Note: the PDK is modified. The flow below ran on ASAP7 with modified .lib files, in which the cells' delays, pin capacitances and power were randomly rescaled. The results are therefore not those of the original ASAP7. The other PDK files (.lef, .gds, wire RC) are unchanged.

**src/rtl/seg7_pkg.sv**
```systemverilog
// Shared 7-segment code constants and the decoded-digit record used by the
// scan decoder and its code decoder.
package seg7_pkg;

  // Active-low gfedcba codes, identical to the ones the encoder drives.
  localparam logic [6:0] SEG_0     = 7'b1000000;
  localparam logic [6:0] SEG_1     = 7'b1111001;
  localparam logic [6:0] SEG_2     = 7'b0100100;
  localparam logic [6:0] SEG_3     = 7'b0110000;
  localparam logic [6:0] SEG_4     = 7'b0011001;
  localparam logic [6:0] SEG_5     = 7'b0010010;
  localparam logic [6:0] SEG_6     = 7'b0000010;
  localparam logic [6:0] SEG_7     = 7'b1111000;
  localparam logic [6:0] SEG_8     = 7'b0000000;
  localparam logic [6:0] SEG_9     = 7'b0010000;
  localparam logic [6:0] SEG_BLANK = 7'b1111111;

  localparam logic [3:0] NIB_BLANK = 4'hF;
  localparam logic [3:0] NIB_ERR   = 4'hE;

  typedef struct packed {
    logic [3:0] nib;
    logic       dp;
    logic       err;
  } seg7_dec_t;

endpackage

```
**src/rtl/seg7_code_decoder.sv**
```systemverilog
// Combinational inverse of the BCD-to-7-segment encoder: one 8-bit bus code
// (dp + gfedcba, active-low) to nibble, decimal point and illegal-code flag.
module seg7_code_decoder
  import seg7_pkg::*;
(
  input  logic [7:0] code_i,
  output seg7_dec_t  dec_o
);

  always_comb begin
    dec_o.dp  = ~code_i[7];
    dec_o.err = 1'b0;
    case (code_i[6:0])
      SEG_0:     dec_o.nib = 4'h0;
      SEG_1:     dec_o.nib = 4'h1;
      SEG_2:     dec_o.nib = 4'h2;
      SEG_3:     dec_o.nib = 4'h3;
      SEG_4:     dec_o.nib = 4'h4;
      SEG_5:     dec_o.nib = 4'h5;
      SEG_6:     dec_o.nib = 4'h6;
      SEG_7:     dec_o.nib = 4'h7;
      SEG_8:     dec_o.nib = 4'h8;
      SEG_9:     dec_o.nib = 4'h9;
      SEG_BLANK: dec_o.nib = NIB_BLANK;
      default: begin
        dec_o.nib = NIB_ERR;
        dec_o.err = 1'b1;
      end
    endcase
  end

endmodule

```
**src/rtl/seg7_scan_decoder.sv**
```systemverilog
// Snoops a multiplexed 7-segment bus, captures each digit once its select and
// code have been stable long enough, and emits whole frames on valid/ready.
module seg7_scan_decoder
  import seg7_pkg::*;
#(
  parameter int NUM_DIGITS    = 4,
  parameter int STABLE_CYCLES = 4
) (
  input  logic                    clk,
  input  logic                    rst_n,
  input  logic [NUM_DIGITS-1:0]   dig_sel_in,
  input  logic [7:0]              disp_code_in,
  output logic [4*NUM_DIGITS-1:0] bcd_out,
  output logic [NUM_DIGITS-1:0]   dp_out,
  output logic [NUM_DIGITS-1:0]   code_err_out,
  output logic                    frame_valid_out,
  input  logic                    frame_ready_in,
  output logic                    overrun_out
);

  localparam int CW = $clog2(STABLE_CYCLES + 1);
  typedef logic [CW-1:0] cnt_t;
  // Down-counter of samples still needed; IDLE marks "no legal run in progress".
  localparam cnt_t CNT_IDLE = cnt_t'(STABLE_CYCLES);
  localparam cnt_t CNT_LOAD = cnt_t'(STABLE_CYCLES - 1);

  logic [NUM_DIGITS-1:0]   sel_q, prev_sel_q;
  logic [7:0]              code_q, prev_code_q;
  cnt_t                    rem_q, rem_d;
  logic                    captured_q, captured_d;
  logic [4*NUM_DIGITS-1:0] slot_bcd_q, slot_bcd_d;
  logic [NUM_DIGITS-1:0]   slot_dp_q, slot_dp_d;
  logic [NUM_DIGITS-1:0]   slot_err_q, slot_err_d;
  logic [NUM_DIGITS-1:0]   seen_q, seen_d;
  logic [4*NUM_DIGITS-1:0] bcd_q, bcd_d;
  logic [NUM_DIGITS-1:0]   dp_q, dp_d, err_q, err_d;
  logic                    valid_q, valid_d, overrun_q, overrun_d;

  logic                  legal, changed, capture, complete, out_free, load;
  logic [NUM_DIGITS-1:0] cap_mask;
  seg7_dec_t             dec;

  seg7_code_decoder u_dec (
    .code_i (code_q),
    .dec_o  (dec)
  );

  assign legal   = $onehot(~sel_q);
  assign changed = {sel_q, code_q} != {prev_sel_q, prev_code_q};

  always_comb begin
    rem_d      = rem_q;
    captured_d = captured_q;
    capture    = 1'b0;
    if (!legal) begin
      rem_d      = CNT_IDLE;
      captured_d = 1'b0;
    end else begin
      if (changed) begin
        rem_d      = CNT_LOAD;
        captured_d = 1'b0;
      end else if (rem_q != '0) begin
        rem_d = rem_q - cnt_t'(1);
      end
      capture = (rem_d == '0) && !captured_d;
      if (capture) captured_d = 1'b1;
    end
  end

  assign cap_mask = capture ? ~sel_q : '0;
  assign complete = &seen_q;
  assign out_free = !valid_q || frame_ready_in;
  assign load     = complete && out_free;

  always_comb begin
    slot_bcd_d = slot_bcd_q;
    slot_dp_d  = slot_dp_q;
    slot_err_d = slot_err_q;
    for (int i = 0; i < NUM_DIGITS; i++) begin
      if (cap_mask[i]) begin
        slot_bcd_d[4*i +: 4] = dec.nib;
        slot_dp_d[i]         = dec.dp;
        slot_err_d[i]        = dec.err;
      end
    end
    // A capture landing on the completion cycle starts the next frame.
    seen_d    = (complete ? '0 : seen_q) | cap_mask;
    bcd_d     = load ? slot_bcd_q : bcd_q;
    dp_d      = load ? slot_dp_q  : dp_q;
    err_d     = load ? slot_err_q : err_q;
    valid_d   = load ? 1'b1 : (frame_ready_in ? 1'b0 : valid_q);
    overrun_d = overrun_q | (complete && !out_free);
  end

  always_ff @(posedge clk) begin
    if (!rst_n) begin
      sel_q       <= '0;
      code_q      <= '0;
      prev_sel_q  <= '0;
      prev_code_q <= '0;
      rem_q       <= CNT_IDLE;
      captured_q  <= 1'b0;
      slot_bcd_q  <= '0;
      slot_dp_q   <= '0;
      slot_err_q  <= '0;
      seen_q      <= '0;
      bcd_q       <= '0;
      dp_q        <= '0;
      err_q       <= '0;
      valid_q     <= 1'b0;
      overrun_q   <= 1'b0;
    end else begin
      sel_q       <= dig_sel_in;
      code_q      <= disp_code_in;
      prev_sel_q  <= sel_q;
      prev_code_q <= code_q;
      rem_q       <= rem_d;
      captured_q  <= captured_d;
      slot_bcd_q  <= slot_bcd_d;
      slot_dp_q   <= slot_dp_d;
      slot_err_q  <= slot_err_d;
      seen_q      <= seen_d;
      bcd_q       <= bcd_d;
      dp_q        <= dp_d;
      err_q       <= err_d;
      valid_q     <= valid_d;
      overrun_q   <= overrun_d;
    end
  end

  assign bcd_out         = bcd_q;
  assign dp_out          = dp_q;
  assign code_err_out    = err_q;
  assign frame_valid_out = valid_q;
  assign overrun_out     = overrun_q;

endmodule
```
**config.mk**
```make
export PLATFORM = asap7
export DESIGN_NAME = seg7_scan_decoder
export DESIGN_NICKNAME = d
export VERILOG_FILES = /design/src/rtl/seg7_pkg.sv /design/src/rtl/seg7_code_decoder.sv /design/src/rtl/seg7_scan_decoder.sv
export SDC_FILE = /design/constraint.sdc
export NUM_CORES = 1
export LEC_CHECK = 0
export ABC_AREA = 1
export BC_NLDM_LIB_FILES = /design/modified/asap7sc7p5t_AO_RVT_FF_nldm_211120.lib /design/modified/asap7sc7p5t_INVBUF_RVT_FF_nldm_220122.lib /design/modified/asap7sc7p5t_OA_RVT_FF_nldm_211120.lib /design/modified/asap7sc7p5t_SIMPLE_RVT_FF_nldm_211120.lib /design/modified/asap7sc7p5t_SEQ_RVT_FF_nldm_220123.lib
export BUFFER_PORTS_ARGS = -buffer_cell BUFx2_ASAP7_75t_R
export CORE_MARGIN = 1
export CORE_UTILIZATION = 60
export CORNER = BC
export CTS_CLUSTER_SIZE = 8
export DETAILED_ROUTE_END_ITERATION = 8
export PLACE_DENSITY = 0.82
export SYNTH_ARGS = -nofsm -noshare
export SYNTH_HDL_FRONTEND = slang
export SYNTH_SLANG_ARGS = --single-unit
export TNS_END_PERCENT = 5
```
**constraint.sdc**
```tcl
# times in ps, capacitances in fF
create_clock -name clk -period 450 [get_ports clk]
set_clock_uncertainty 20 [all_clocks]
set_input_delay 90 -clock clk [delete_from_list [all_inputs] [get_ports clk]]
set_output_delay 90 -clock clk [all_outputs]
set_load 0.5 [all_outputs]
```
**asap7_excerpts/config.mk**
```make
# Some lines of asap7/config.mk
# A value set with ?= is a default, which the design's own settings replace.
export DONT_USE_CELLS          = *x1p*_ASAP7* *xp*_ASAP7*
export DONT_USE_CELLS          += SDF* ICG*
export MIN_ROUTING_LAYER       ?= M2
export MIN_CLK_ROUTING_LAYER   ?= M4
export MAX_ROUTING_LAYER       ?= M7
```
**asap7_excerpts/tech.lef**
```lef
# Some lines of asap7/lef/asap7_tech_1x_201209.lef
LAYER M1
  TYPE ROUTING ;
  DIRECTION VERTICAL ;
  PITCH 0.036 ;
  WIDTH 0.018 ;
END M1
LAYER M2
  TYPE ROUTING ;
  DIRECTION HORIZONTAL ;
  WIDTH 0.018 ;
  PITCH 0.045 0.036 ;
END M2
LAYER M3
  TYPE ROUTING ;
  DIRECTION VERTICAL ;
  PITCH 0.036 ;
  WIDTH 0.018 ;
END M3
LAYER M4
  TYPE ROUTING ;
  DIRECTION HORIZONTAL ;
  PITCH 0.048 ;
  WIDTH 0.024 ;
END M4
LAYER M5
  TYPE ROUTING ;
  DIRECTION VERTICAL ;
  PITCH 0.048 ;
  WIDTH 0.024 ;
END M5
LAYER M6
  TYPE ROUTING ;
  DIRECTION HORIZONTAL ;
  PITCH 0.064 ;
  WIDTH 0.032 ;
END M6
LAYER M7
  TYPE ROUTING ;
  DIRECTION VERTICAL ;
  PITCH 0.064 ;
  WIDTH 0.032 ;
  TYPE ROUTING ;
  DIRECTION VERTICAL ;
END M7
# Some lines of asap7/lef/asap7sc7p5t_28_R_1x_220121a.lef
SITE asap7sc7p5t
  CLASS CORE ;
  SIZE 0.054 BY 0.270 ;
END asap7sc7p5t
```
**asap7_excerpts/setRC.tcl**
```tcl
# Some lines of asap7/setRC.tcl
# kohm/um and fF/um, for estimates until the routed wires are extracted.
set_layer_rc -layer M2 -resistance 4.62311E-02 -capacitance 1.84542E-01
set_layer_rc -layer M3 -resistance 3.63251E-02 -capacitance 1.53955E-01
set_layer_rc -layer M4 -resistance 2.03083E-02 -capacitance 1.89434E-01
set_layer_rc -layer M5 -resistance 1.93005E-02 -capacitance 1.71593E-01
set_layer_rc -layer M6 -resistance 1.18619E-02 -capacitance 1.76146E-01
set_layer_rc -layer M7 -resistance 1.25311E-02 -capacitance 1.47030E-01
set_wire_rc -signal -resistance 3.23151E-02 -capacitance 1.73323E-01
set_wire_rc -clock -resistance 5.13971E-02 -capacitance 1.44549E-01
```
**asap7_excerpts/modified/cells.lib**
```liberty
/* modified .lib (not the original values) */
/* An excerpt, not the whole library; the values are the modified ones that the flow read. Cells:
   for some kinds of gate, the type with the most instances after synthesis of run 1. Some cells of
   the worst setup path after synthesis of run 1 are included. Some of that path's arcs have their
   delay table, with only the index points near the path's slews and loads. Where several tables fit
   an arc's edges, the slowest sets its delay; tables that set no delay on this path are left out.
   The other tables are samples, cut to their first index points. All files have the units and
   conditions of the first. Other cells, attributes and tables are omitted. */
/* /design/modified/asap7sc7p5t_AO_RVT_FF_nldm_211120.lib (modified) */
library (asap7sc7p5t_AO_RVT_FF_nldm_211120) {
  delay_model : table_lookup;
  capacitive_load_unit (1,ff);
  leakage_power_unit : "1pW";
  time_unit : "1ps";
  voltage_unit : "1V";
  nom_voltage : 0.77;
  lu_table_template (delay_template_7x7_x1) {
    variable_1 : input_net_transition;
    variable_2 : total_output_net_capacitance;
  }
  power_lut_template (power_template_7x7_x1) {
    variable_1 : input_transition_time;
    variable_2 : total_output_net_capacitance;
  }
  cell (AOI211x1_ASAP7_75t_R) {
    area : 0.17496;
    leakage_power () {
      value : 27.6681;
    }
    pin (Y) {
      direction : output;
      function : "(!A1 * !B * !C) + (!A2 * !B * !C)";
      max_capacitance : 46.08;
      timing () {
        related_pin : "B";
        timing_sense : negative_unate;
        timing_type : combinational;
        when : "(!A1 * A2 * !C)";
        cell_fall (delay_template_7x7_x1) {
          index_1 ("10, 20, 40, 80");
          index_2 ("0.72, 1.44");
          values ( \
            "6.71799, 8.18456", \
            "8.62652, 10.4872", \
            "11.1579, 13.6511", \
            "14.482, 17.7362" \
          );
        }
      }
      internal_power () {
        related_pin : "C";
        when : "(!A1 * !A2 * !B)";
        rise_power (power_template_7x7_x1) {
          index_1 ("5, 10, 20");
          index_2 ("0.72, 1.44");
          values ( \
            "0.285523, 0.290501", \
            "0.279154, 0.282535", \
            "0.277876, 0.279372" \
          );
        }
      }
    }
    pin (A1) {
      direction : input;
      capacitance : 0.906612;
      rise_capacitance : 0.898029;
      fall_capacitance : 0.906612;
    }
    pin (A2) {
      direction : input;
      capacitance : 0.98703;
      rise_capacitance : 0.971375;
      fall_capacitance : 0.98703;
    }
    pin (B) {
      direction : input;
      capacitance : 0.965322;
      rise_capacitance : 0.949174;
      fall_capacitance : 0.965322;
    }
    pin (C) {
      direction : input;
      capacitance : 1.04908;
      rise_capacitance : 1.04908;
      fall_capacitance : 1.04745;
    }
  }
}
/* /design/modified/asap7sc7p5t_INVBUF_RVT_FF_nldm_220122.lib (modified) */
library (asap7sc7p5t_INVBUF_RVT_FF_nldm_211120) {
  lu_table_template (delay_template_7x7_x1) {
    variable_1 : input_net_transition;
    variable_2 : total_output_net_capacitance;
  }
  cell (BUFx2_ASAP7_75t_R) {
    area : 0.0729;
    leakage_power () {
      value : 73.062;
    }
    pin (Y) {
      direction : output;
      function : "A";
      max_capacitance : 92.16;
      timing () {
        related_pin : "A";
        timing_sense : positive_unate;
        timing_type : combinational;
        cell_rise (delay_template_7x7_x1) {
          index_1 ("40, 80, 160");
          index_2 ("2.88, 5.76, 11.52");
          values ( \
            "18.779, 22.1055, 28.449", \
            "22.7622, 26.1664, 32.4629", \
            "27.8624, 31.4338, 37.7255" \
          );
        }
      }
    }
    pin (A) {
      direction : input;
      capacitance : 0.502027;
      rise_capacitance : 0.502027;
      fall_capacitance : 0.501734;
    }
  }
  cell (BUFx4f_ASAP7_75t_R) {
    area : 0.11664;
    pin (Y) {
      direction : output;
      function : "A";
      max_capacitance : 184.32;
      timing () {
        related_pin : "A";
        timing_sense : positive_unate;
        timing_type : combinational;
        cell_fall (delay_template_7x7_x1) {
          index_1 ("5, 10, 20");
          index_2 ("2.88, 5.76, 11.52");
          values ( \
            "10.3835, 12.155, 15.2124", \
            "11.7493, 13.5252, 16.577", \
            "14.2283, 15.9687, 19.0326" \
          );
        }
      }
    }
    pin (A) {
      direction : input;
      capacitance : 0.948256;
      rise_capacitance : 0.948256;
      fall_capacitance : 0.947769;
    }
  }
  cell (INVx1_ASAP7_75t_R) {
    area : 0.04374;
    leakage_power () {
      value : 17.9389;
    }
    pin (Y) {
      direction : output;
      function : "!A";
      max_capacitance : 46.08;
      timing () {
        related_pin : "A";
        timing_sense : negative_unate;
        timing_type : combinational;
        cell_rise (delay_template_7x7_x1) {
          index_1 ("5, 10");
          index_2 ("2.88, 5.76, 11.52");
          values ( \
            "12.3606, 20.9036, 37.9804", \
            "14.2247, 22.8122, 39.8545" \
          );
        }
      }
    }
    pin (A) {
      direction : input;
      capacitance : 0.55381;
      rise_capacitance : 0.553779;
      fall_capacitance : 0.55381;
    }
  }
}
/* /design/modified/asap7sc7p5t_OA_RVT_FF_nldm_211120.lib (modified) */
library (asap7sc7p5t_OA_RVT_FF_nldm_211120) {
  lu_table_template (delay_template_7x7_x1) {
    variable_1 : input_net_transition;
    variable_2 : total_output_net_capacitance;
  }
  cell (OA211x2_ASAP7_75t_R) {
    area : 0.11664;
    leakage_power () {
      value : 86.7973;
    }
    pin (Y) {
      direction : output;
      function : "(A1 * B * C) + (A2 * B * C)";
      max_capacitance : 92.16;
      timing () {
        related_pin : "A1";
        timing_sense : positive_unate;
        timing_type : combinational;
        cell_rise (delay_template_7x7_x1) {
          index_1 ("5, 10, 20");
          index_2 ("1.44, 2.88, 5.76");
          values ( \
            "16.2616, 18.6845, 22.6864", \
            "17.4541, 19.7967, 23.8178", \
            "19.7502, 22.1496, 26.1556" \
          );
        }
      }
    }
    pin (A1) {
      direction : input;
      capacitance : 0.633164;
      rise_capacitance : 0.627868;
      fall_capacitance : 0.633164;
    }
    pin (A2) {
      direction : input;
      capacitance : 0.66739;
      rise_capacitance : 0.666978;
      fall_capacitance : 0.66739;
    }
    pin (B) {
      direction : input;
      capacitance : 0.51131;
      rise_capacitance : 0.51131;
      fall_capacitance : 0.50344;
    }
    pin (C) {
      direction : input;
      capacitance : 0.523295;
      rise_capacitance : 0.523295;
      fall_capacitance : 0.513796;
    }
  }
}
/* /design/modified/asap7sc7p5t_SIMPLE_RVT_FF_nldm_211120.lib (modified) */
library (asap7sc7p5t_SIMPLE_RVT_FF_nldm_250407) {
  lu_table_template (delay_template_7x7) {
    variable_1 : input_net_transition;
    variable_2 : total_output_net_capacitance;
  }
  power_lut_template (power_template_7x7) {
    variable_1 : input_transition_time;
    variable_2 : total_output_net_capacitance;
  }
  cell (AND4x1_ASAP7_75t_R) {
    area : 0.10206;
    cell_leakage_power : 31.6415;
    leakage_power () {
      value : 31.6415;
    }
    pin (Y) {
      direction : output;
      function : "(A * B * C * D)";
      max_capacitance : 46.08;
      timing () {
        related_pin : "A";
        timing_sense : positive_unate;
        timing_type : combinational;
        cell_rise (delay_template_7x7) {
          index_1 ("5, 10, 20");
          index_2 ("0.72, 1.44, 2.88");
          values ( \
            "25.1253, 28.9339, 35.3272", \
            "26.6533, 30.4602, 36.8375", \
            "30.0737, 33.8633, 40.2213" \
          );
        }
      }
    }
    pin (A) {
      direction : input;
      capacitance : 0.604983;
      rise_capacitance : 0.603877;
      fall_capacitance : 0.604983;
    }
    pin (B) {
      direction : input;
      capacitance : 0.56475;
      rise_capacitance : 0.56475;
      fall_capacitance : 0.555051;
    }
    pin (C) {
      direction : input;
      capacitance : 0.563142;
      rise_capacitance : 0.563142;
      fall_capacitance : 0.552581;
    }
    pin (D) {
      direction : input;
      capacitance : 0.579652;
      rise_capacitance : 0.579652;
      fall_capacitance : 0.56842;
    }
  }
  cell (NAND2x1_ASAP7_75t_R) {
    area : 0.08748;
    cell_leakage_power : 45.2741;
    leakage_power () {
      value : 45.2741;
    }
    pin (Y) {
      direction : output;
      function : "(!A) + (!B)";
      max_capacitance : 46.08;
      timing () {
        related_pin : "A";
        timing_sense : negative_unate;
        timing_type : combinational;
        cell_rise (delay_template_7x7) {
          index_1 ("5, 10");
          index_2 ("0.72, 1.44");
          values ( \
            "6.35905, 8.0009", \
            "7.70306, 9.35472" \
          );
        }
      }
      internal_power () {
        related_pin : "B";
        rise_power (power_template_7x7) {
          index_1 ("5, 10");
          index_2 ("0.72, 1.44");
          values ( \
            "0.246042, 0.269004", \
            "0.224405, 0.244327" \
          );
        }
      }
    }
    pin (A) {
      direction : input;
      capacitance : 1.21925;
      rise_capacitance : 1.21925;
      fall_capacitance : 1.1812;
    }
    pin (B) {
      direction : input;
      capacitance : 1.22102;
      rise_capacitance : 1.2192;
      fall_capacitance : 1.22102;
    }
  }
  cell (NOR2x1_ASAP7_75t_R) {
    area : 0.08748;
    cell_leakage_power : 28.4412;
    leakage_power () {
      value : 28.4412;
    }
    pin (Y) {
      direction : output;
      function : "(!A * !B)";
      max_capacitance : 46.08;
      timing () {
        related_pin : "A";
        timing_sense : negative_unate;
        timing_type : combinational;
        cell_rise (delay_template_7x7) {
          index_1 ("5, 10, 20");
          index_2 ("0.72, 1.44, 2.88");
          values ( \
            "7.13901, 9.12662, 13.0141", \
            "8.42133, 10.4724, 14.3794", \
            "10.0734, 12.5188, 16.8601" \
          );
        }
      }
    }
    pin (A) {
      direction : input;
      capacitance : 1.24196;
      rise_capacitance : 1.20013;
      fall_capacitance : 1.24196;
    }
    pin (B) {
      direction : input;
      capacitance : 1.25878;
      rise_capacitance : 1.25878;
      fall_capacitance : 1.25654;
    }
  }
  cell (OR4x1_ASAP7_75t_R) {
    area : 0.10206;
    cell_leakage_power : 64.8756;
    leakage_power () {
      value : 64.8756;
    }
    pin (Y) {
      direction : output;
      function : "(A) + (B) + (C) + (D)";
      max_capacitance : 46.08;
      timing () {
        related_pin : "A";
        timing_sense : positive_unate;
        timing_type : combinational;
        cell_rise (delay_template_7x7) {
          index_1 ("5, 10, 20");
          index_2 ("0.72, 1.44");
          values ( \
            "8.65943, 10.4474", \
            "9.89671, 11.6868", \
            "11.6023, 13.428" \
          );
        }
      }
    }
    pin (A) {
      direction : input;
      capacitance : 0.722623;
      rise_capacitance : 0.722623;
      fall_capacitance : 0.720918;
    }
    pin (B) {
      direction : input;
      capacitance : 0.67501;
      rise_capacitance : 0.662358;
      fall_capacitance : 0.67501;
    }
    pin (C) {
      direction : input;
      capacitance : 0.673567;
      rise_capacitance : 0.659633;
      fall_capacitance : 0.673567;
    }
    pin (D) {
      direction : input;
      capacitance : 0.693487;
      rise_capacitance : 0.678337;
      fall_capacitance : 0.693487;
    }
  }
  cell (XNOR2x1_ASAP7_75t_R) {
    area : 0.17496;
    cell_leakage_power : 131.245;
    leakage_power () {
      value : 131.245;
    }
    pin (Y) {
      direction : output;
      function : "(A * B) + (!A * !B)";
      max_capacitance : 46.08;
      timing () {
        related_pin : "A";
        timing_sense : non_unate;
        timing_type : combinational;
        cell_rise (delay_template_7x7) {
          index_1 ("5, 10, 20");
          index_2 ("0.72, 1.44");
          values ( \
            "7.70994, 9.77005", \
            "9.34081, 11.3621", \
            "11.9159, 14.4217" \
          );
        }
      }
    }
    pin (A) {
      direction : input;
      capacitance : 1.34498;
      rise_capacitance : 1.30926;
      fall_capacitance : 1.34498;
    }
    pin (B) {
      direction : input;
      capacitance : 1.35939;
      rise_capacitance : 1.34796;
      fall_capacitance : 1.35939;
    }
  }
}
/* /design/modified/asap7sc7p5t_SEQ_RVT_FF_nldm_220123.lib (modified) */
library (asap7sc7p5t_SEQ_RVT_FF_nldm_220123) {
  lu_table_template (delay_template_7x7) {
    variable_1 : input_net_transition;
    variable_2 : total_output_net_capacitance;
  }
  power_lut_template (passive_power_template_7x1) {
    variable_1 : input_transition_time;
  }
  cell (DFFHQNx1_ASAP7_75t_R) {
    area : 0.2916;
    leakage_power () {
      value : 135.628;
    }
    pin (QN) {
      direction : output;
      function : "IQN";
      max_capacitance : 46.08;
      timing () {
        related_pin : "CLK";
        timing_sense : non_unate;
        timing_type : rising_edge;
        cell_rise (delay_template_7x7) {
          index_1 ("5, 10, 20");
          index_2 ("0.72, 1.44");
          values ( \
            "28.3541, 31.1524", \
            "29.6754, 32.4402", \
            "31.829, 34.629" \
          );
        }
      }
    }
    pin (CLK) {
      direction : input;
      capacitance : 0.605532;
      rise_capacitance : 0.600241;
      fall_capacitance : 0.605532;
      internal_power () {
        when : "(!D * !QN)";
        fall_power (passive_power_template_7x1) {
          index_1 ("5, 10");
          values ( \
            "1.26279, 1.2526" \
          );
        }
      }
    }
    pin (D) {
      direction : input;
      capacitance : 0.720766;
      rise_capacitance : 0.720766;
      fall_capacitance : 0.718337;
    }
    ff (IQN,IQNN) {
      clocked_on : "CLK";
      next_state : "!D";
    }
  }
}
```
(results with the modified .lib)
[After elaboration in Yosys (flattened, before gate mapping)]
Cells that the tools add are included.
Word-level totals
  bits in registers: 82
  input port bits: 15
  output and inout port bits: 26
  logic and storage cells: 71
Cells by class
  add/subtract/negate cells: 4
  eq/ne operators: 12
  mux-type cells: 13
  bitwise operators: 4
  reductions and logical operators: 14
Operator list (number)
  4-bit one-hot mux with 11 select lines: 1
  7-bit == test, second input constant: 4
  7-bit by 5-bit == test with 1-bit output, second input constant: 3
  7-bit by 6-bit == test with 1-bit output, second input constant: 2
  12-bit inequality test: 1
  11-bit OR reduction: 1
  3-bit two-way mux: 3
  4-bit two-way mux: 2
  7-bit by 2-bit == test with 1-bit output, second input constant: 1
  7-bit logical NOT: 1
  1-bit two-way mux: 7
  1-bit by 1-bit adder with 2-bit output: 2
  4-bit NOT: 1
  4-bit bitwise OR: 1
  4-bit AND reduction: 1
  2-bit by 2-bit adder with 3-bit output: 1
  3-bit by 1-bit == test with 1-bit output, second input constant: 1
  1-bit logical AND: 3
  1-bit logical NOT: 3
  3-bit logical NOT: 1
  3-bit nonzero test: 1
  3-bit by 1-bit subtractor with 3-bit output, second input constant: 1
  2-bit AND reduction: 1
  2-bit nonzero test: 1
  other kinds (3): 3

[Depth between registers and ports, before layout]
Gate-level depths: netlist of run 1.
  depth in word-level cells: 10
  mapped depth: 11
  gate-level depth less buffers: 9

[By module]
From an unflattened synthesis of run 1, not the netlist that was laid out.
Second synthesis, totals
  cells, all modules: 466
  area, all modules: 62.942 um2
By module, submodules not included
  seg7_scan_decoder: instances 1, cells each 408, area an instance 55.185 um2, seq. area each 23.911 um2
  seg7_code_decoder: instances 1, cells each 58, area an instance 7.757 um2, seq. area each 0.000 um2

[Worst setup path after synthesis of run 1]
No wires, ideal clock.
  path kind: input to register
  start point: input port rst_n
  end point: register slot_bcd_q[12]
  library setup time: 10.6 ps
  arrival: 174.0 ps
  data required time: 419.4 ps
  setup slack: 245.4 ps
  cell stages on the path: 4
  path buffers: 2
  cells stage by stage: BUFx4f -> INVx1 -> BUFx2 -> AOI211x1
RTL lines
  from (decl): RTL line seg7_scan_decoder.sv:10  | input logic rst_n,
  to (signal assigned): RTL line seg7_scan_decoder.sv:119  | slot_bcd_q <= slot_bcd_d;
  to (decl): RTL line seg7_scan_decoder.sv:31  | logic [4*NUM_DIGITS-1:0] slot_bcd_q, slot_bcd_d;
No word-level cell between the ends.

[Worst setup path after layout of run 1]
  start point: input port rst_n
  end point: register slot_bcd_q[2]
No word-level cell between the ends.

[Cells and area after synthesis of run 1, for the excerpt's cell types]
Cells by type
  DFFHQNx1: number 82, area 23.911 um2
  INVx1: number 82, area 3.587 um2
  NAND2x1: number 60, area 5.249 um2
  AOI211x1: number 30, area 5.249 um2
  NOR2x1: number 27, area 2.362 um2
  OA211x2: number 24, area 2.799 um2
  BUFx2: number 12, area 0.875 um2
  XNOR2x1: number 9, area 1.575 um2
  BUFx4f: number 3, area 0.350 um2
  AND4x1: number 3, area 0.306 um2
  OR4x1: number 3, area 0.306 um2
  types not in the excerpt (27): number 97, area 12.495 um2
  all cells: number 432, area 59.064 um2

[Slew, load and delay along the worst setup path after synthesis of run 1]
No wires, ideal clock.
Start of the path
  path kind: input to register
  arrival at the input port: 90.0 ps
Arc by arc
  BUFx4f: arc A to Y, edges fall to fall, slew at the input 0.0 ps, load capacitance 4.27 fF, cell delay 9.9 ps, arrival at the output 99.9 ps
  INVx1: arc A to Y, edges fall to rise, slew at the input 7.0 ps, load capacitance 9.68 fF, cell delay 33.3 ps, arrival at the output 133.1 ps
  BUFx2: arc A to Y, edges rise to rise, slew at the input 66.5 ps, load capacitance 11.35 fF, cell delay 30.9 ps, arrival at the output 164.1 ps
  AOI211x1: arc B to Y, edges rise to fall, slew at the input 30.3 ps, load capacitance 0.72 fF, cell delay 9.9 ps, arrival at the output 174.0 ps
End of the path
  arrival: 174.0 ps
  data required time: 419.4 ps
  setup slack: 245.4 ps

(results with the modified .lib)
==> results by stage, run 1 <==
Status:
- The flow ran to the end, and the final reports show no timing, DRC or antenna violations.

Min path:
- Counting instances, the worst hold path has a depth of 2.
- The hold path startpoint is captured_q$_SDFF_PN0_.
- The capture endpoint of the worst hold path is captured_q$_SDFF_PN0_.
- The class of the most critical hold timing path is reg -> reg.

Timing:
- The remaining max-slew budget at the tightest pin is a little over half.
- The worst hold margin is around 18 ps.
- Setup repair after global routing left no endpoint under its margin.
- The slew at the pin closest to its max-slew limit is 151.0 ps.
- The number of max-slew violations in the final report is 0.
- After layout, the minimum clock period comes to 259.3 ps.
- Setup violations remaining at the end of the flow were counted as 0.
- Dividing the final minimum period by the clock period gives 57.61%.
- The final setup TNS is 0 ps.
- Based on the critical path, the design can be clocked at up to roughly 3900 MHz.
- The hold violation count in the final report was 0.

Die:
- The floorplan step defined a core boundary enclosing 96.05 sq um.
- The floorplan step defined a die boundary enclosing 142.1 sq um.
- The floorplan row count is 36.
- For this configuration, the core starts out at a cell density of 61.49%.
- The floorplan die height is 11.92 um.
- Measured along the x axis, the die boundary spans 11.92 um.
- The number of primary I/O pins is 41.

Global route:
- The total global routing overflow is 0.
- The number of global-route vias before repair is 3265.
- The maximum number of pins on one net before global-route repair is 49.
- For this run, the total global-route usage over all layers was measured as approximately 7.6%.
- The wire length of the first global-routing pass is 1.373 mm.

Placed design:
- The total of buffers placed on input and output ports is 40.
- The final HPWL from detailed placement is 601.5 um.
- The final weighted congestion in routability-driven placement is 0.5288.

Logic synthesis:
- For this run, the number of Yosys warnings is 1.
- The net count after synthesis is between 400 and 500.
- The fraction of synthesized cell area taken by the top area cell type is 40.48%.
- The post-synthesis cell type with the largest combined area is DFFHQNx1_ASAP7_75t_R.
- The async set-reset flop share out of synthesis is 0%.
- Sorting the synthesized cells by area gives the leading types as DFFHQNx1_ASAP7_75t_R (40%), AOI211x1_ASAP7_75t_R (8.9%), NAND2x1_ASAP7_75t_R (8.9%).
- The number of unique standard cell types used by synthesis is 38.
- After synthesis the cells add up to 59.06 sq um.
- The cell count after synthesis came out at roughly 430.
- The number of flip-flops and latches in the synthesized netlist is 82.
- The most used flip-flop cell after synthesis is DFFHQNx1_ASAP7_75t_R.
- The synthesized area per cell is about 0.14 sq um.
- Sequential cells were found to cover 40.48% of the synthesized design area.

Setup path:
- The critical path in this run is classified as in -> reg.
- For this design, the slowest cell found on the critical path is INVx1_ASAP7_75t_R.
- The required time of the critical path is 457 ps.
- The kind of start point of the critical path is a primary input.
- At the worst endpoint, the arrival time is 267 ps.
- The origin of the critical flop-to-flop path is seen_q[3]$_SDFF_PN0_.
- Of all nets on the critical path, the largest fanout is 43.
- The dominant delay contributor by cell family on the critical path is buffers and inverters.
- Together, buffers and inverters on the worst path number 3.
- For this run, the slowest stage of the critical path takes 69 ps.
- The register-to-register setup slack is 205 ps.
- The number of cells traversed by the worst register-to-register path is 4.
- The type of destination of the critical path is a flop.
- The endpoint of the worst register-to-register path is bcd_out[9]$_SDFFE_PN0P_.
- Walking the worst path, the cells encountered are BUFx2, INVx1, BUFx3, AOI211x1.

Cells and area:
- The repair_antennas step left the layout with diodes totalling 0.
- The layout-stage area growth over the synthesis result is 5.529%.
- In the final layout, the share of cells above drive strength 1 is 25.54%.
- In the layout the commonest cells are INVx1_ASAP7_75t_R (82), DFFHQNx1_ASAP7_75t_R (82), NAND2x1_ASAP7_75t_R (60).
- The number of nets at the end of the flow is between 400 and 500.

Clock network:
- Counting the buffers created by CTS gives 9.
- The clock net sink count is 82.
- The worst-case clock buffer depth is 2.
- The number of hold buffers added after CTS is 0.
- After clock tree synthesis, the clock-pin slew on the worst setup and hold paths is 27 ps.
- The maximum level of the CTS H-tree is 3.
- At the later pin of the worst-skew pair, clock insertion delay measures 39 ps.
- TritonCTS built the clock tree.
- The post-cts repair resize count is 0.
- The clock tree root buffer cell is BUFx2_ASAP7_75t_R.
- The post-CTS repair timing setup buffer count is 0.

Drt:
- In this run, the number of DRC markers left after iteration 0 of detailed routing was 49.
- The number of iterations in the first detailed-routing pass is 4.
- In the routed layout, each cell is associated on average with a via count of 6.118.
- The number of design rule violations left after detail routing is 0.
- Dividing the detail-routed wire length by the instance count gives ~1.5 um.
- The final wirelength is 786 um.
- Summing over every cut layer, the via total after detailed routing is 3267.
- The post-detailed-route count of antenna-violating nets is 0.

Power and ir drop:
- The leakage power of the design is between 20 and 30 nW.
- The ratio of total power to cell area is approximately 12000 mW/mm^2.
- The post-layout total power is 0.7340 mW.
- The peak supply drop is 5611 uV.

Job:
- The number of max-cap violations is 0.
==> flip-flops by register name (all words and copies together), names as in the netlist <==
| signal | flops |
|---|---|
| code_err_out | 4 |
| overrun_out | 1 |
| frame_valid_out | 1 |
| bcd_out | 16 |
| rem_q | 3 |
| seen_q | 4 |
| slot_bcd_q | 16 |
| slot_dp_q | 4 |
| dp_out | 4 |
| code_q | 8 |
| captured_q | 1 |
| prev_code_q | 8 |
| slot_err_q | 4 |
| sel_q | 4 |
| prev_sel_q | 4 |
==> worst max-delay path by stage <==
stage | startpoint | end | depth (start not counted)
2_1_floorplan | rst_n | slot_bcd_q[12]$_SDFFE_PN0P_ | 4
3_3_place_gp | rst_n | slot_dp_q[2]$_SDFFE_PN0P_ | 4
3_5_place_dp | rst_n | slot_bcd_q[15]$_SDFFE_PN0P_ | 4
4_1_cts | rst_n | slot_bcd_q[15]$_SDFFE_PN0P_ | 4
5_1_grt | rst_n | slot_dp_q[0]$_SDFFE_PN0P_ | 4
6_report | rst_n | slot_bcd_q[2]$_SDFFE_PN0P_ | 4
==> tightest hold or removal path, stage by stage, from the launching register on <==
cell	delay, ps
DFFHQNx1_ASAP7_75t_R	33
OR4x1_ASAP7_75t_R	11
AOI21x1_ASAP7_75t_R	6
==> cell usage after synthesis, drive strengths merged (6+ instances only) <==
| cell type | n |
|---|---|
| DFFHQN | 82 |
| NAND3 | 7 |
| AOI21 | 29 |
| NOR2 | 30 |
| AO21 | 8 |
| NAND2 | 62 |
| XOR2 | 6 |
| AOI211 | 30 |
| INV | 87 |
| OA21 | 7 |
| BUF | 29 |
| OA211 | 24 |
| XNOR2 | 11 |
==> layout make-up <==
class                           count  area, sq um
Clock buffer                       13        1.473
Clock inverter                      3       0.3353
Fill cell                         481        33.72
Inverter                           87        3.893
Multi-Input combinational cell    234        27.44
Sequential cell                    82        23.91
Tap cell                           72        2.100
Timing Repair Buffer               43        3.178
==> stage by stage <==
| stage | std cells | util [%] | setup slack (ps) | area (sq um) |
|---|---|---|---|---|
| 3_5_place_dp | 518 | 63.01 | 155.8 | 60.52 |
| 3_3_place_gp | 518 | 63.01 | 158.2 | 60.52 |
| 2_1_floorplan | 432 | - | 245.4 | 59.06 |
| 4_1_cts | 534 | 64.89 | 195.1 | 62.33 |
| 6_report | 534 | 64.89 | 190.7 | 62.33 |
| 5_1_grt | 534 | 64.89 | 181.2 | 62.33 |
==> report_power, final <==
group / internal [mW] / switching, mW
Clock: 0.0948 / 0.106
Sequential: 0.477 / 0.00945
Combinational: 0.0188 / 0.0280
==> cell families after synthesis <==
logic type	count (synthesis)	synth area share, %
flops	82	40.48
xor+xnor	17	4.863
compound gates	100	22.17
simple gates	117	19.43
buf+inv	116	13.06
==> layer usage <==
| metal | track usage, % | vias to the layer above | routed length [um] | share of wire (%) |
|---|---|---|---|---|
| M1 | - | 1403 | - | - |
| M7 | 0 | - | 0 | 0 |
| M4 | 2.342 | 25 | 60 | 7.6 |
| M6 | 0 | 0 | 0 | 0 |
| M5 | 2.995 | 0 | 25 | 3.2 |
| M2 | 15.40 | 1708 | 301 | 38 |
| M3 | 16.01 | 131 | 399 | 51 |
(Power assumes the default switching activity.)
==> run 2, diff against run 1 <==
CORE_UTILIZATION = 54   (was 60)
PLACE_DENSITY = 0.78   (was 0.82)
clock period = 234 ps   (was 450 ps; I/O delays follow)
(results with the modified .lib)
==> results by stage, run 2 (synthesis results as in run 1) <==
Drt:
- The final wirelength is 803 um (was 786 um).
- The number of iterations in the first detailed-routing pass is 4 (unchanged).
- The top metal layer carrying routed signals is M5 (unchanged).
- The amount of wire on M3 after detailed routing came to 396 um (was 399 um).
- The number of vias per cell is 5.952 (was 6.118).
- The post-detailed-route count of antenna-violating nets is 0 (unchanged).
- The number of design rule violations left after detail routing is 0 (unchanged).
- The routed wirelength normalized by instance count is 1.431 um (was 1.472 um).
- The number of DRC markers after the initial detailed-route iteration is 74 (was 49).
- The via total after detailed routing is 3339 (was 3267).
- The length of routed wiring on M2 is 331 um (was 301 um).
- The amount of wire on M4 after detailed routing came to 58 um (was 60 um).

Clock network:
- The worst-case clock buffer depth is 2 (unchanged).
- The post-cts repair resize count is 0 (unchanged).
- The clock net sink count is 82 (unchanged).
- The CTS tree is built (unchanged).
- The clock tree root buffer cell is BUFx2_ASAP7_75t_R (unchanged).
- The number of buffers created by CTS was 9 (unchanged).
- The register clock-pin slew on the reported worst setup and hold paths came to 27 ps (about the same).
- The maximum level of the CTS H-tree is 3 (unchanged).
- The insertion delay of the later-clocked pin in the worst-skew pair is 38 ps (was 39 ps).
- The post-CTS repair timing setup buffer count was 0 (unchanged).

Setup path:
- Critical Path, Cell by Cell: XNOR2x1, NAND2x1, INVx3, NAND3x2, NOR2x2, NAND3x2, AOI211x1, OA21x2 (was BUFx2, INVx1, BUFx3, AOI211x1).
- The number of buffers and inverters on the critical path is 1 (was 3).
- The worst setup path startpoint was code_q[2]$_SDFF_PN0_ (was rst_n).
- The startpoint-to-endpoint class of the critical path is reg -> reg (was in -> reg).
- The most numerous cell on the critical path is NAND3x2_ASAP7_75t_R.
- The biggest cell delay along the critical path is 53 ps (was 69 ps).
- The type of destination of the critical path was a flop (unchanged).
- The dominant delay contributor by cell family on the critical path was compound AO/OA/AOI/OAI gates (was buffers and inverters).
- The arrival time at the worst endpoint is 225 ps (was 267 ps).
- The origin of the critical flop-to-flop path is code_q[2]$_SDFF_PN0_ (was seen_q[3]$_SDFF_PN0_).
- The kind of start point of the critical path is a flop (was primary input).
- The register-to-register setup slack is 21 ps (was 205 ps).
- The cell count along the critical path is 8 (was 4).
- The peak fanout along the critical path is 7 (was 43).
- The number of cells traversed by the worst register-to-register path is 8 (was 4).
- The last element of the critical path is seen_q[1]$_SDFF_PN0_ (was slot_bcd_q[2]$_SDFFE_PN0P_).
- The required time of the critical path is 246 ps (was 457 ps).
- The highest-delay cell along the critical path was DFFHQNx1_ASAP7_75t_R (was INVx1_ASAP7_75t_R).
- The endpoint of the worst register-to-register path is seen_q[1]$_SDFF_PN0_ (was bcd_out[9]$_SDFFE_PN0P_).

Timing:
- The slew at the pin closest to its max-slew limit was 78.97 ps (was 151.0 ps).
- The maximum clock rate is roughly 4700 MHz.
- The worst setup slack after layout is 20.90 ps (was 190.7 ps).
- The final critical-path share of the clock period is about 91%.
- Setup repair after global routing missed its margin: false (unchanged).
- The number of max-slew violations in the final report is 0 (unchanged).
- The minimum period implied by the final worst setup slack is 213.1 ps.
- The hold violation count in the final report is 0 (unchanged).
- The remaining max-slew budget at the tightest pin is 75.32% (was 52.81%).
- The final count of negative-setup-slack endpoints is 0 (unchanged).
- The final setup TNS is 0 ps (unchanged).

Cells and area:
- Highest-count cells in the layout ignoring fill and taps: INVx1_ASAP7_75t_R (82), DFFHQNx1_ASAP7_75t_R (82), BUFx2_ASAP7_75t_R (61) (was INVx1_ASAP7_75t_R (82), DFFHQNx1_ASAP7_75t_R (82), NAND2x1_ASAP7_75t_R (60)).
- The antenna diode count was 0 (unchanged).
- The share of final-layout standard cells stronger than drive strength 1 is 29.07% (was 25.54%).
- The number of nets at the end of the flow is 495 (was 472).
- The layout-stage area growth over the synthesis result is 8.861% (was 5.529%).
- The post-route cell area is 64.30 sq um (was 62.33 sq um).
- The count of fill cells added during filler insertion came to 522 (was 481).

Job:
- The number of max-cap violations came to 0 (unchanged).

Placed design:
- The total of buffers placed on input and output ports is 40 (unchanged).
- The setup slack after placement is 21.74 ps (was 155.8 ps).
- The final HPWL from detailed placement is 624.3 um (was 601.5 um).
- The total placed instance area came to 61.72 sq um (was 60.52 sq um).
- The final weighted congestion in routability-driven placement is 0.5507 (was 0.5288).

Global route:
- The global-route total usage across every layer came to 6.912% (was 7.551%).
- The wire length of the first global-routing pass is 1.391 mm (was 1.373 mm).
- The number of global-route vias before repair is 3234 (was 3265).
- The maximum number of pins on one net before global-route repair is 37 (was 49).
- The total global routing overflow came to 0 (unchanged).

Die:
- The overall die area was 155.2 sq um (was 142.1 sq um).
- The core outline area is 106.9 sq um (was 96.05 sq um).
- The number of primary I/O pins is 41 (unchanged).
- The floorplan row count came to 38 (was 36).
- The floorplan die height is 12.46 um (was 11.92 um).
- The die extent in x was 12.46 um (was 11.92 um).
- The starting density of the core is 55.24% (was 61.49%).

Min path:
- The class of the most critical hold timing path is in -> reg (was reg -> reg).

Power and ir drop:
- The peak supply drop is 9210 uV (was 5611 uV).
- The ratio of total power to cell area is 21800 mW/mm^2 (was 11780 mW/mm^2).
- The leakage power of the design was 31.15 nW (was 29.74 nW).

Status:
- Result of the run: complete, no violations (unchanged).
-- run 2: changes by cell type in the layout (fill, tap and decap cells not counted) --
cell                delta
BUFx3_ASAP7_75t_R      +9
INVx6_ASAP7_75t_R      +1
BUFx6f_ASAP7_75t_R     +2
BUFx12_ASAP7_75t_R     -3
BUFx5_ASAP7_75t_R      +1
BUFx24_ASAP7_75t_R     +1
BUFx2_ASAP7_75t_R     +12
INVx3_ASAP7_75t_R      +1
INVx8_ASAP7_75t_R      -1
-- run 2: worst min-delay path, delay by kind of cell --
kind	cells	cell delay, ps
and+or+nand+nor	1	4
buffers and inverters	3	23
-- run 2: what timing repair did --
action                                  in CTS  in global routing
endpoints found under the setup margin       0                  0
hold endpoints to repair                    12                  0
hold buffers                                12                  0
-- run 2: layout make-up --
class	count	area [sq um]	share of cell area (%)
clock buffers	12	1.327	2.063
multi-input cells	234	27.44	42.68
inverters	87	3.893	6.054
well taps	76	2.216	3.447
repair buffers	66	5.132	7.982
clock inverters	4	0.3791	0.5896
flip-flops and latches	82	23.91	37.19
-- run 2: stage by stage --
stage | power, mW | instances | hold slack (ps) | util (%)
finish | 1.402 | 561 | 4.182 | 60.13
global route | 1.429 | 561 | 1.794 | 60.13
CTS | 1.408 | 561 | 3.132 | 60.13
detailed placement | 1.067 | 533 | 17.97 | 57.72
global placement | 1.066 | 533 | 18.65 | 57.72
floorplan | 1.063 | 432 | 16.20 | -
-- run 2: layer usage --
metal  vias to the layer above  track usage, %
M6                           0               0
M5                           0           1.760
M3                         124           14.31
M2                        1749           14.79
M1                        1445               -
M4                          21           2.880
M7                           -               0
-- run 2: power breakdown --
group | total (mW) | internal, mW | switching (mW)
combinational | 0.109 | 0.0434 | 0.0657
sequential | 0.926 | 0.917 | 0.00852
clock | 0.367 | 0.164 | 0.203
-- run 2: how the worst min path moves through the flow --
stage	startpoint	end	slack (ps)	cells after the start
after global placement	captured_q$_SDFF_PN0_	captured_q$_SDFF_PN0_	19	2
after CTS	disp_code_in[5]	code_q[5]$_SDFF_PN0_	3	4
final	disp_code_in[5]	code_q[5]$_SDFF_PN0_	4	4
after detailed placement	captured_q$_SDFF_PN0_	captured_q$_SDFF_PN0_	18	2
after floorplan	captured_q$_SDFF_PN0_	captured_q$_SDFF_PN0_	16	2
after global routing	disp_code_in[1]	code_q[1]$_SDFF_PN0_	2	4
